**config.mk**
```make
export PLATFORM = ihp-sg13g2
export DESIGN_NAME = message_stream_splitter_flat
export DESIGN_NICKNAME = d
export VERILOG_FILES = /design/src/rtl/message_stream_splitter_if.sv /design/src/rtl/message_stream_splitter.sv /design/src/flat_wrapper.sv
export SDC_FILE = /design/constraint.sdc
export NUM_CORES = 1
export LEC_CHECK = 0
export BUFFER_PORTS_ARGS = -buffer_cell sg13g2_buf_4
export CAP_MARGIN = 20
export CORE_UTILIZATION = 30
export CTS_BUF_LIST = sg13g2_buf_16
export DETAILED_ROUTE_END_ITERATION = 7
export PLACE_DENSITY = 0.46
export SYNTH_ARGS = -nofsm -noshare
export SYNTH_HDL_FRONTEND = slang
export SYNTH_SLANG_ARGS = --single-unit
```
**constraint.sdc**
```tcl
create_clock -name clk -period 1.7 [get_ports clk]
set_input_delay 0.34 -clock clk [delete_from_list [all_inputs] [get_ports clk]]
set_output_delay 0.34 -clock clk [all_outputs]
set_load 0.05 [all_outputs]
```
**src/rtl/message_stream_splitter_if.sv**
```systemverilog
// Merged-stream input and per-channel output bus of the message stream splitter.
// slave is the splitter's side, master the producer/consumer side.
interface message_stream_splitter_if #(
  parameter int unsigned WIDTH     = 32,
  parameter int unsigned N_STREAMS = 4
);
  logic [WIDTH-1:0]           in_data;
  logic                       in_nd;
  logic [WIDTH*N_STREAMS-1:0] out_data;
  logic [N_STREAMS-1:0]       out_nd;
  logic                       error;

  modport master (
    output in_data, in_nd,
    input  out_data, out_nd, error
  );

  modport slave (
    input  in_data, in_nd,
    output out_data, out_nd, error
  );
endinterface

```
**src/rtl/message_stream_splitter.sv**
```systemverilog
// Routes each packet (header + LEN payload blocks) of one merged message stream
// to the output stream selected by the header's DEST field; one-cycle registered latency.
module message_stream_splitter #(
  parameter int unsigned N_STREAMS             = 4,
  parameter int unsigned LOG_N_STREAMS         = 2,
  parameter int unsigned WIDTH                 = 32,
  parameter int unsigned MAX_PACKET_LENGTH     = 1024,
  parameter int unsigned LOG_MAX_PACKET_LENGTH = 10
) (
  input logic                     clk,
  input logic                     rst,
  message_stream_splitter_if.slave bus
);

  localparam int unsigned LEN_W  = LOG_MAX_PACKET_LENGTH;
  localparam int unsigned DEST_W = LOG_N_STREAMS;
  localparam int unsigned CMP_W  = LOG_N_STREAMS + 1;

  typedef enum logic [1:0] {
    IDLE    = 2'd0,
    FORWARD = 2'd1,
    DROP    = 2'd2
  } state_t;

  state_t                     state;
  logic [LEN_W-1:0]           remaining;
  logic [DEST_W-1:0]          dest;
  logic [WIDTH*N_STREAMS-1:0] out_data_q;
  logic [N_STREAMS-1:0]       out_nd_q;
  logic                       error_q;

  logic              is_header_c;
  logic [LEN_W-1:0]  hdr_len_c;
  logic [DEST_W-1:0] hdr_dest_c;
  logic              dest_ok_c;
  logic              fwd_en_c;
  logic [DEST_W-1:0] fwd_sel_c;

  // Header field decode and forwarding decision for the current input block.
  always_comb begin
    is_header_c = bus.in_data[WIDTH-1];
    hdr_len_c   = bus.in_data[WIDTH-2 -: LEN_W];
    hdr_dest_c  = bus.in_data[WIDTH-2-LEN_W -: DEST_W];
    dest_ok_c   = {1'b0, hdr_dest_c} < CMP_W'(N_STREAMS);
    fwd_en_c    = 1'b0;
    fwd_sel_c   = dest;
    if (bus.in_nd) begin
      if (state == IDLE) begin
        fwd_en_c  = is_header_c && dest_ok_c;
        fwd_sel_c = hdr_dest_c;
      end else if (state == FORWARD) begin
        fwd_en_c  = 1'b1;
      end
    end
  end

  // Packet FSM plus registered outputs; only valid input cycles advance it.
  always_ff @(posedge clk) begin
    if (rst) begin
      state      <= IDLE;
      remaining  <= '0;
      dest       <= '0;
      out_data_q <= '0;
      out_nd_q   <= '0;
      error_q    <= 1'b0;
    end else begin
      out_nd_q <= '0;
      for (int unsigned k = 0; k < N_STREAMS; k++) begin
        if (fwd_en_c && (fwd_sel_c == DEST_W'(k))) begin
          out_data_q[k*WIDTH +: WIDTH] <= bus.in_data;
          out_nd_q[k]                  <= 1'b1;
        end
      end
      if (bus.in_nd) begin
        case (state)
          IDLE: begin
            if (!is_header_c) begin
              error_q <= 1'b1;
            end else begin
              if (dest_ok_c) begin
                dest <= hdr_dest_c;
              end else begin
                error_q <= 1'b1;
              end
              if (hdr_len_c != '0) begin
                remaining <= hdr_len_c;
                state     <= dest_ok_c ? FORWARD : DROP;
              end
            end
          end
          FORWARD, DROP: begin
            remaining <= remaining - LEN_W'(1);
            if (remaining == LEN_W'(1)) begin
              state <= IDLE;
            end
          end
          default: state <= IDLE;
        endcase
      end
    end
  end

  assign bus.out_data = out_data_q;
  assign bus.out_nd   = out_nd_q;
  assign bus.error    = error_q;

endmodule

```
**src/flat_wrapper.sv**
```systemverilog
// flat-port wrapper written by rule: the top's interface ports become plain ports
module message_stream_splitter_flat 
#(
  parameter int unsigned N_STREAMS             = 4,
  parameter int unsigned LOG_N_STREAMS         = 2,
  parameter int unsigned WIDTH                 = 32,
  parameter int unsigned MAX_PACKET_LENGTH     = 1024,
  parameter int unsigned LOG_MAX_PACKET_LENGTH = 10
)
  (clk, rst, bus_in_data, bus_in_nd, bus_out_data, bus_out_nd, bus_error);
  message_stream_splitter_if #(.WIDTH(WIDTH), .N_STREAMS(N_STREAMS)) bus_i ();
  input logic clk;
  input logic rst;
  input wire logic [$bits(bus_i.in_data)-1:0] bus_in_data;
  input wire logic [$bits(bus_i.in_nd)-1:0] bus_in_nd;
  output wire logic [$bits(bus_i.out_data)-1:0] bus_out_data;
  output wire logic [$bits(bus_i.out_nd)-1:0] bus_out_nd;
  output wire logic [$bits(bus_i.error)-1:0] bus_error;
  assign bus_i.in_data = bus_in_data;
  assign bus_i.in_nd = bus_in_nd;
  assign bus_out_data = bus_i.out_data;
  assign bus_out_nd = bus_i.out_nd;
  assign bus_error = bus_i.error;
  message_stream_splitter #(.N_STREAMS(N_STREAMS), .LOG_N_STREAMS(LOG_N_STREAMS), .WIDTH(WIDTH), .MAX_PACKET_LENGTH(MAX_PACKET_LENGTH), .LOG_MAX_PACKET_LENGTH(LOG_MAX_PACKET_LENGTH)) u_core (.clk(clk), .rst(rst), .bus(bus_i));
endmodule
```
==> results of run 1 <==
## sequential cells by signal (all words and copies together) (netlist names)
register and cells:
u_core.dest 2, u_core.bus.out_data 128, u_core.bus.out_nd 4, u_core.state 1, u_core.remaining 10, u_core.bus.error 1
## where the power goes
group / internal [mW] / total, mW / switching (mW)
Combinational: 0.263 / 0.708 / 0.444
Clock: 4.19 / 5.69 / 1.49
Sequential: 4.81 / 4.86 / 0.0549
Total: 9.27 / 11.3 / 1.99
## logic make-up (layout without fill, tap and decap cells)
logic type / after synthesis / count (layout)
other: 1 / 146
buffers and inverters: 62 / 312
and+or+nand+nor: 330 / 330
muxes: 2 / 2
AOI/OAI and AO/OA: 164 / 164
DFF: 146 / 146
## metal layers
layer,up-vias,global-route usage,routed length (um),share of wire
Metal1,3076,-,-,-
Metal5,-,0,0,0
Metal3,36,0.124,14400,0.48
Metal4,0,0.000310,201,0.0067
Metal2,2551,0.165,15500,0.51
## metrics by stage
stage | hold slack (ps) | setup WS [ps] | utilization | area (sq um)
3_3_place_gp | 289 | 51.7 | 0.386 | 15500
3_5_place_dp | 291 | 57.4 | 0.386 | 15500
6_report | 222 | 281 | 0.443 | 17800
4_1_cts | 204 | 252 | 0.443 | 17800
2_1_floorplan | 277 | 407 | - | 13300
5_1_grt | 206 | 128 | 0.443 | 17800
## worst max-delay path: stages, from the launching register on
cell      delay, ps
dfrbpq_1        220
buf_1           130
nand3b_1        140
a21oi_2         120
nor2b_1         170
buf_2           150
buf_1           200
nand2_1          90
a21oi_1          80
## worst paths after layout
| kind | startpoint | to | slack [ps] | depth (start not counted) |
|---|---|---|---|---|
| worst min-delay path | rst | u_core.bus.out_data[90] | 220 | 2 |
| worst max register to register | u_core.state[0] | u_core.bus.out_data[82] | 280 | 8 |
| worst min register to register | u_core.bus.out_data[90] | u_core.bus.out_data[90] | 290 | 2 |
| worst max-delay path | u_core.state[0] | u_core.bus.out_data[82] | 280 | 8 |
## synthesized netlist by cell type, types with 3 or more instances
cell | instances | area, sq um
buf_8 | 20 | 472
o21ai_1 | 14 | 127
or2_1 | 3 | 27.2
buf_4 | 8 | 116
nand3_1 | 9 | 81.6
nor3_1 | 5 | 45.4
a21oi_1 | 140 | 1270
buf_1 | 18 | 131
and2_1 | 6 | 54.4
nor2_1 | 10 | 72.6
nand2b_1 | 39 | 354
nand2_1 | 237 | 1720
nor4_1 | 6 | 65.3
a22oi_1 | 7 | 75.9
inv_1 | 3 | 16.3
dfrbpq_1 | 146 | 7150
buf_2 | 12 | 109
## cell usage in the layout (no fill, tap or decap), types with 3 or more instances in the layout
cell type / Yosys / routed
or2_1: 3 / 3
inv_1: 3 / 17
and2_1: 6 / 6
buf_16: 1 / 49
buf_2: 12 / 17
nand2b_1: 39 / 39
o21ai_1: 14 / 14
nor4_1: 6 / 6
buf_1: 18 / 52
buf_4: 8 / 172
tiehi: 1 / 146
buf_8: 20 / 5
nor3_1: 5 / 5
nand3_1: 9 / 9
nand2_1: 237 / 237
nor2_1: 10 / 10
a21oi_1: 140 / 140
a22oi_1: 7 / 7
dfrbpq_1: 146 / 146
## layout make-up
cell class                 count  area, sq um  share of cell area
clock buffer                  49         2220               0.125
inverter                       3         16.3            0.000915
sequential                   146         7150               0.401
clock inverter                14         76.2             0.00427
multi-input combinational    496         4170               0.234
timing repair buffer         246         3150               0.176
tie                          146         1060              0.0594
==> out/results.ini, run 1 <==
[setup_path]
cp_max_fo=8
crit_type=reg2reg
worst_ep_required_time_ps=1850
endpoint_kind=register
critPathLaunchType=register
critical_path_arrival_ps=1570

[die]
dieHeight_um=237
die_w_um=237
rows=53
start_util=0.303
pin_count=168
tap_cells=0
core_sq_um=40300
die_area_sq_um=56100

[logic_synthesis]
ys_ff_latch=146
yosys.area_share.simple=0.214
synthMuxAreaShare=0.00297
synth_xor_area_frac=0
avgSynthCellArea_sq_um=17.3
synth_warnings=1
yosysSeqAreaShare=0.586
synthesis.instances=705
synth_compound_area_frac=0.124
synth_comb_area_leader=simple AND/OR/NAND/NOR gates
synth_area_sq_um=12200
synthFlopType=dfrbpq_1
ys_types=33

[pwr]
p_total_mw=11.3
leakagePower_nw=1530
max-vdd-ir-drop_mv=19.9
power_density_nw_per_um2=631

[timing]
fin_setup_tns_ps=0
fin_crit_ps=1420
skew_ps=5.97
rsz0062_at_grt=no
hold_viol_final=0
setup_viol_count_final=0
timing.slew.headroom=0.894
report.final.slew_viol_count=0
period_share=0.835
clock.fmax_mhz=705
worst_pin_slew_ps=266
drv_fanout=1

[place]
portBuffers=167
gp_congestion=0.498
place_inst=1037
post-dp-hpwl_mm=23.4

[detailed_routing]
drt_first_pass_iters=6
remaining_drc_errors=0
viasPerCell=5.15
num_vias=5663
drtAntennaViolNets=0
drt_iter0_markers=152
wl_per_cell_um=27.4
wl_mm=30.2

[clock_network]
cts_hold_repair.buffers=0
clock_tree.root_cell=buf_16
cts_buffers=49
clockBufferDepth=3
cts_resized=0
clk_pin_slew_worst_paths_ps=20
htreeDepth=5
worstSkewPairLatency_ps=290
cts_setup_buffers=0
cts.sinks=146
cts_tree=done

[global_routing]
grt_first_pass_wirelength_mm=44.7
grt_pass1_vias=6028
grt.overflow.total=0
grt_max_degree=17
grt_use_total=0.0713
grt_antenna_before_repair=0

[outcome]
status=complete, but fails checks
violations=fanout limit

[layout]
final_cells=1100
drive_gt1_frac=0.228
fin_nets=1123
syn_to_final_growth_pct=46.0
diodes=0
fillerInstances=2465

[worst_hold_path]
min_path_type=in2reg

[run]
drv_cap=0

(Power assumes the default switching activity.)
==> run 2, diff against run 1 <==
--- a/config.mk
+++ b/config.mk
@@ -10,7 +10,7 @@
 export CORE_UTILIZATION = 30
 export CTS_BUF_LIST = sg13g2_buf_16
 export DETAILED_ROUTE_END_ITERATION = 7
-export PLACE_DENSITY = 0.46
+export PLACE_DENSITY = 0.48
 export SYNTH_ARGS = -nofsm -noshare
 export SYNTH_HDL_FRONTEND = slang
 export SYNTH_SLANG_ARGS = --single-unit
==> constraint.sdc (replaced) <==
create_clock -name clk -period 1.25 [get_ports clk]
set_input_delay 0.25 -clock clk [delete_from_list [all_inputs] [get_ports clk]]
set_output_delay 0.25 -clock clk [all_outputs]
set_load 0.05 [all_outputs]
==> run 2 against run 1 <==
Against the previous run:
- the run still ends with fanout limit unresolved
- register-to-register slack got worse by 210 ps
- setup slack got worse by 210 ps
- cell count rose by 3.6%
- maximum frequency rose by 21%
- via count rose by 2.5%
- count of clock-buffer cells in the layout did not move
- routed wire length rose by 0.29%
- clock skew fell by 1.3 ps
- utilization rose by 1.8 points
- first-iteration DRC count rose by 20%
- critical path type unchanged
==> out/results.ini, run 2 (synthesis gave the netlist of run 1 again) <==
[clock_network]
cts_hold_repair.buffers=0  ; unchanged
cts_tree=done
htreeDepth=5  ; unchanged
clock_tree.root_cell=buf_16
clk_pin_slew_worst_paths_ps=20  ; about the same
worstSkewPairLatency_ps=290  ; about the same
clockBufferDepth=3  ; unchanged
cts.sinks=146  ; unchanged
cts_buffers=49  ; unchanged

[die]
start_util=0.303  ; unchanged
tap_cells=0  ; unchanged
rows=53  ; unchanged
die_area_sq_um=56100  ; unchanged
die_w_um=237  ; unchanged
core_sq_um=40300  ; unchanged
pin_count=168  ; unchanged
dieHeight_um=237  ; unchanged

[timing]
clock.fmax_mhz=851  ; +21%
rsz0062_at_grt=yes
skew_ps=4.69  ; -1.27 ps
setup_viol_count_final=0  ; unchanged
hold_viol_final=0  ; unchanged
worst_pin_slew_ps=235  ; -31.7 ps
period_share=0.940  ; +0.106
fin_setup_tns_ps=0  ; unchanged
drv_fanout=1  ; unchanged
report.final.slew_viol_count=0  ; unchanged
fin_crit_ps=1180  ; -244 ps
fin_ws_ps=74.7  ; -206 ps
whs_ps=138  ; -84.5 ps
timing.slew.headroom=0.906  ; +0.0127

[global_routing]
grt_first_pass_wirelength_mm=45.0  ; +0.74%
grt_pass1_vias=6184  ; +2.6%
grt_max_degree=17  ; unchanged
grt_antenna_before_repair=0  ; unchanged
grt_use_total=0.0718  ; +0.000448
grt.overflow.total=0  ; unchanged

[detailed_routing]
drt_first_pass_iters=4  ; -2
num_vias=5807  ; +2.5%
drtAntennaViolNets=0  ; unchanged
viasPerCell=5.09  ; -1.1%
wl_per_cell_um=26.5  ; -3.2%
remaining_drc_errors=0  ; unchanged
wl_mm=30.3  ; +0.29%
drt_iter0_markers=183  ; +20%

[pwr]
leakagePower_nw=1500  ; -1.6%
p_total_mw=15.4  ; +37%
max-vdd-ir-drop_mv=39.0  ; +96%
power_density_nw_per_um2=829  ; +31%

[layout]
layout_commonest_cell=nand2_1
largest_reg_flops=128  ; unchanged
ff_latch_area_sq_um=7150  ; about the same
drive_gt1_frac=0.253  ; +0.0244
syn_to_final_growth_pct=52.1
diodes=0  ; unchanged
fin_area_sq_um=18600  ; +4.1%
final_cell_mix=237 x nand2_1, 172 x buf_4, 146 x tiehi, 145 x dfrbpq_1, 140 x a21oi_1
final_cells=1140  ; +3.6%
fin_nets=1163  ; +3.6%
fillerInstances=2410  ; -2.2%
multi_input_area_sq_um=4180  ; +0.44%
final_core_util=0.461  ; +0.0183

[place]
placed_area_sq_um=16200  ; +4.1%
post-dp-hpwl_mm=23.7  ; +1.3%
place_inst=1074  ; +3.6%
gp_congestion=0.511  ; +2.8%
portBuffers=167  ; unchanged
dp_worst_setup_slack_ps=-143  ; -200 ps

[worst_hold_path]
min_path_type=in2reg

[run]
drv_cap=0  ; unchanged

[setup_path]
cp_max_fo=7  ; -1
critical_path_arrival_ps=1340  ; -230 ps
critPathLaunchType=register
crit_type=reg2reg
endpoint_kind=register
worst_ep_required_time_ps=1410  ; -440 ps

[outcome]
status=complete, but fails checks
violations=fanout limit

## run 2: where the power goes
part           switching [mW]  total [mW]  internal [mW]
sequential             0.0722        6.61           6.54
clock                    2.03        7.74           5.70
combinational           0.622        1.05          0.430
total                    2.73        15.4           12.7
## run 2: worst paths after layout
check	startpoint	endpoint	slack, ps	depth (start not counted)
max	u_core.state[0]	u_core.bus.out_data[10]	70	8
min	rst	u_core.remaining[6]	140	2
max reg2reg	u_core.state[0]	u_core.bus.out_data[10]	70	8
min reg2reg	u_core.bus.out_data[90]	u_core.bus.out_data[90]	290	2
## run 2: worst max-delay path, cell delays in order, from the launching register on
cell and delay [ps]:
dfrbpq_2 220, nor2b_2 70, mux2_2 220, nor3_2 110, buf_2 100, buf_4 100, buf_4 100, nand2b_1 80
a21oi_1 60
## run 2: layer usage
metal / vias up / global-route usage / wire length (um)
Metal5: - / 0 / 0
Metal4: 0 / 0 / 147
Metal3: 25 / 0.124 / 14500
Metal2: 2622 / 0.166 / 15600
Metal1: 3160 / - / -
## run 2: area by class of cell
class	instances	share of cell area
clock buffers	49	0.120
clock inverters	14	0.00410
inverters	3	0.000879
multi-input cells	496	0.225
flip-flops and latches	146	0.385
tie cells	146	0.0570
repair buffers	286	0.208
## run 2: what timing repair did
action / CTS / global route
setup buffers: 0 / 3
gates resized for setup: 3 / 11
endpoints found under the setup margin: 43 / 75
pin swaps: 1 / 1
==> run 3, diff against run 2 <==
--- a/config.mk
+++ b/config.mk
@@ -6,11 +6,11 @@
 export NUM_CORES = 1
 export LEC_CHECK = 0
 export BUFFER_PORTS_ARGS = -buffer_cell sg13g2_buf_4
-export CAP_MARGIN = 20
 export CORE_UTILIZATION = 30
 export CTS_BUF_LIST = sg13g2_buf_16
 export DETAILED_ROUTE_END_ITERATION = 7
-export PLACE_DENSITY = 0.48
+export PLACE_DENSITY = 0.46
+export REMOVE_ABC_BUFFERS = 1
 export SYNTH_ARGS = -nofsm -noshare
 export SYNTH_HDL_FRONTEND = slang
 export SYNTH_SLANG_ARGS = --single-unit
==> constraint.sdc (replaced) <==
create_clock -name clk -period 1.4 [get_ports clk]
set_input_delay 0.28 -clock clk [delete_from_list [all_inputs] [get_ports clk]]
set_output_delay 0.28 -clock clk [all_outputs]
set_load 0.05 [all_outputs]
==> run 3 against run 2 <==
Against the previous run:
- the run still ends with fanout limit unresolved
- global-route usage fell by 0.067 points
- non-clock buffer count is 26 lower
- sequential power decreased by 11%
- critical path type unchanged
==> out/results.ini, run 3 (synthesis gave the netlist of run 1 again) <==
[outcome]
status=complete, but fails checks
violations=fanout limit

[global_routing]
grt.overflow.total=0  ; unchanged
grt_use_total=0.0711  ; -0.000672
grt_antenna_before_repair=0  ; unchanged
grt_pass1_vias=6176  ; -0.13%
grt_max_degree=17  ; unchanged
grt_first_pass_wirelength_mm=44.8  ; -0.37%

[setup_path]
cp_cell_sequence=nor2b_2 -> mux2_1 -> buf_2 -> nand2b_1 -> buf_4 -> buf_4 -> nand2_1 -> a21oi_1
endpoint_kind=register
cp_max_fo=8  ; +1
critical_path_arrival_ps=1430  ; +90 ps
crit_top_cell=buf_4
cpMaxStageDelayCell=dfrbpq_1
critPathMaxStageDelay_ps=270  ; +50 ps
worst_ep_required_time_ps=1550  ; +140 ps
crit_type=reg2reg
critPathLaunchType=register

[clock_network]
cts_hold_repair.buffers=0  ; unchanged
cts_setup_buffers=0  ; unchanged
htreeDepth=5  ; unchanged
cts_resized=0  ; -3
cts_buffers=49  ; unchanged
worstSkewPairLatency_ps=290  ; about the same
clk_pin_slew_worst_paths_ps=20  ; about the same
clockBufferDepth=3  ; unchanged
clock_tree.root_cell=buf_16
cts.sinks=146  ; unchanged
cts_tree=done

[timing]
fin_ws_ps=128  ; +53.0 ps
fin_setup_tns_ps=0  ; unchanged
worst_pin_slew_ps=256  ; +20.9 ps
clock.fmax_mhz=786  ; -7.6%
skew_ps=12.1  ; +7.37 ps
fin_crit_ps=1270  ; +97.0 ps
whs_ps=174  ; +36.3 ps
drv_fanout=1  ; unchanged
rsz0062_at_grt=no
report.final.slew_viol_count=0  ; unchanged
hold_viol_final=0  ; unchanged
timing.slew.headroom=0.898  ; -0.00834
period_share=0.909  ; -0.0314
setup_viol_count_final=0  ; unchanged

[detailed_routing]
drt_first_pass_iters=4  ; unchanged
wl_metal2_mm=15.0  ; -4.3%
viasPerCell=5.11  ; +0.34%
num_vias=5694  ; -1.9%
wl_metal4_um=190  ; +29%
wl_mm=29.8  ; -1.3%
drtAntennaViolNets=0  ; unchanged
wl_metal3_mm=14.7  ; +1.5%
remaining_drc_errors=0  ; unchanged
drt_iter0_markers=172  ; -6.0%
wl_per_cell_um=26.8  ; +0.95%

[die]
die_w_um=237  ; unchanged
pin_count=168  ; unchanged
dieHeight_um=237  ; unchanged
rows=53  ; unchanged
die_area_sq_um=56100  ; unchanged
start_util=0.303  ; unchanged
core_sq_um=40300  ; unchanged
tap_cells=0  ; unchanged

[pwr]
power_density_nw_per_um2=751  ; -9.5%
p_total_mw=13.7  ; -11%
leakagePower_nw=1520  ; +0.99%
max-vdd-ir-drop_mv=32.2  ; -17%

[place]
dp_worst_setup_slack_ps=-30.5  ; +112 ps
placed_area_sq_um=16000  ; -1.3%
post-dp-hpwl_mm=23.0  ; -2.8%
gp_congestion=0.512  ; +0.23%
portBuffers=167  ; unchanged
place_inst=1049  ; -2.3%

[layout]
layout_commonest_cell=nand2_1
drive_gt1_frac=0.241  ; -0.0121
fin_area_sq_um=18300  ; -1.6%
final_cells=1114  ; -2.3%
largest_reg_flops=128  ; unchanged
final_core_util=0.454  ; -0.00743
syn_to_final_growth_pct=49.6
fillerInstances=2414  ; +0.17%
diodes=0  ; unchanged
final_cell_mix=237 x nand2_1, 179 x buf_4, 146 x dfrbpq_1, 146 x tiehi, 140 x a21oi_1
fin_nets=1137  ; -2.2%

[run]
drv_cap=0  ; unchanged

[worst_hold_path]
min_path_type=in2reg

-- run 3: final timing paths --
path | from | endpoint | slack (ps) | cells past startpoint
setup / recovery | u_core.state[0] | u_core.bus.out_data[78] | 130 | 8
hold / removal | bus_in_data[10] | u_core.bus.out_data[106] | 170 | 3
setup reg to reg | u_core.state[0] | u_core.bus.out_data[78] | 130 | 8
hold reg to reg | u_core.bus.error | u_core.bus.error | 300 | 2
-- run 3: worst max-delay path: cells and delay by family, from the launching register on --
kind	cells	cell delay [ps]
multiplexers	1	190
AO/OA/AOI/OAI	1	90
AND/OR/NAND/NOR	3	230
flip-flops	1	270
buffers and inverters	3	370
-- run 3: area by class of cell --
| class | instances | area [sq um] | area share |
|---|---|---|---|
| Inverter | 3 | 16.3 | 0.000893 |
| Clock buffer | 49 | 2220 | 0.122 |
| Clock inverter | 14 | 76.2 | 0.00417 |
| Tie cell | 146 | 1060 | 0.0580 |
| Timing Repair Buffer | 260 | 3590 | 0.196 |
| Multi-Input combinational cell | 496 | 4170 | 0.228 |
| Sequential cell | 146 | 7150 | 0.391 |
-- run 3: power by group --
group / total [mW] / internal [mW] / switching, mW
Clock: 6.91 / 5.09 / 1.82
Combinational: 0.899 / 0.358 / 0.541
Sequential: 5.91 / 5.84 / 0.0679
Total: 13.7 / 11.3 / 2.43
-- run 3: routing by layer --
| metal | share of wire | vias up | global-route usage |
|---|---|---|---|
| Metal1 | - | 3112 | - |
| Metal2 | 0.50 | 2560 | 0.161 |
| Metal3 | 0.49 | 22 | 0.126 |
| Metal4 | 0.0064 | 0 | 0 |
| Metal5 | 0 | - | 0 |
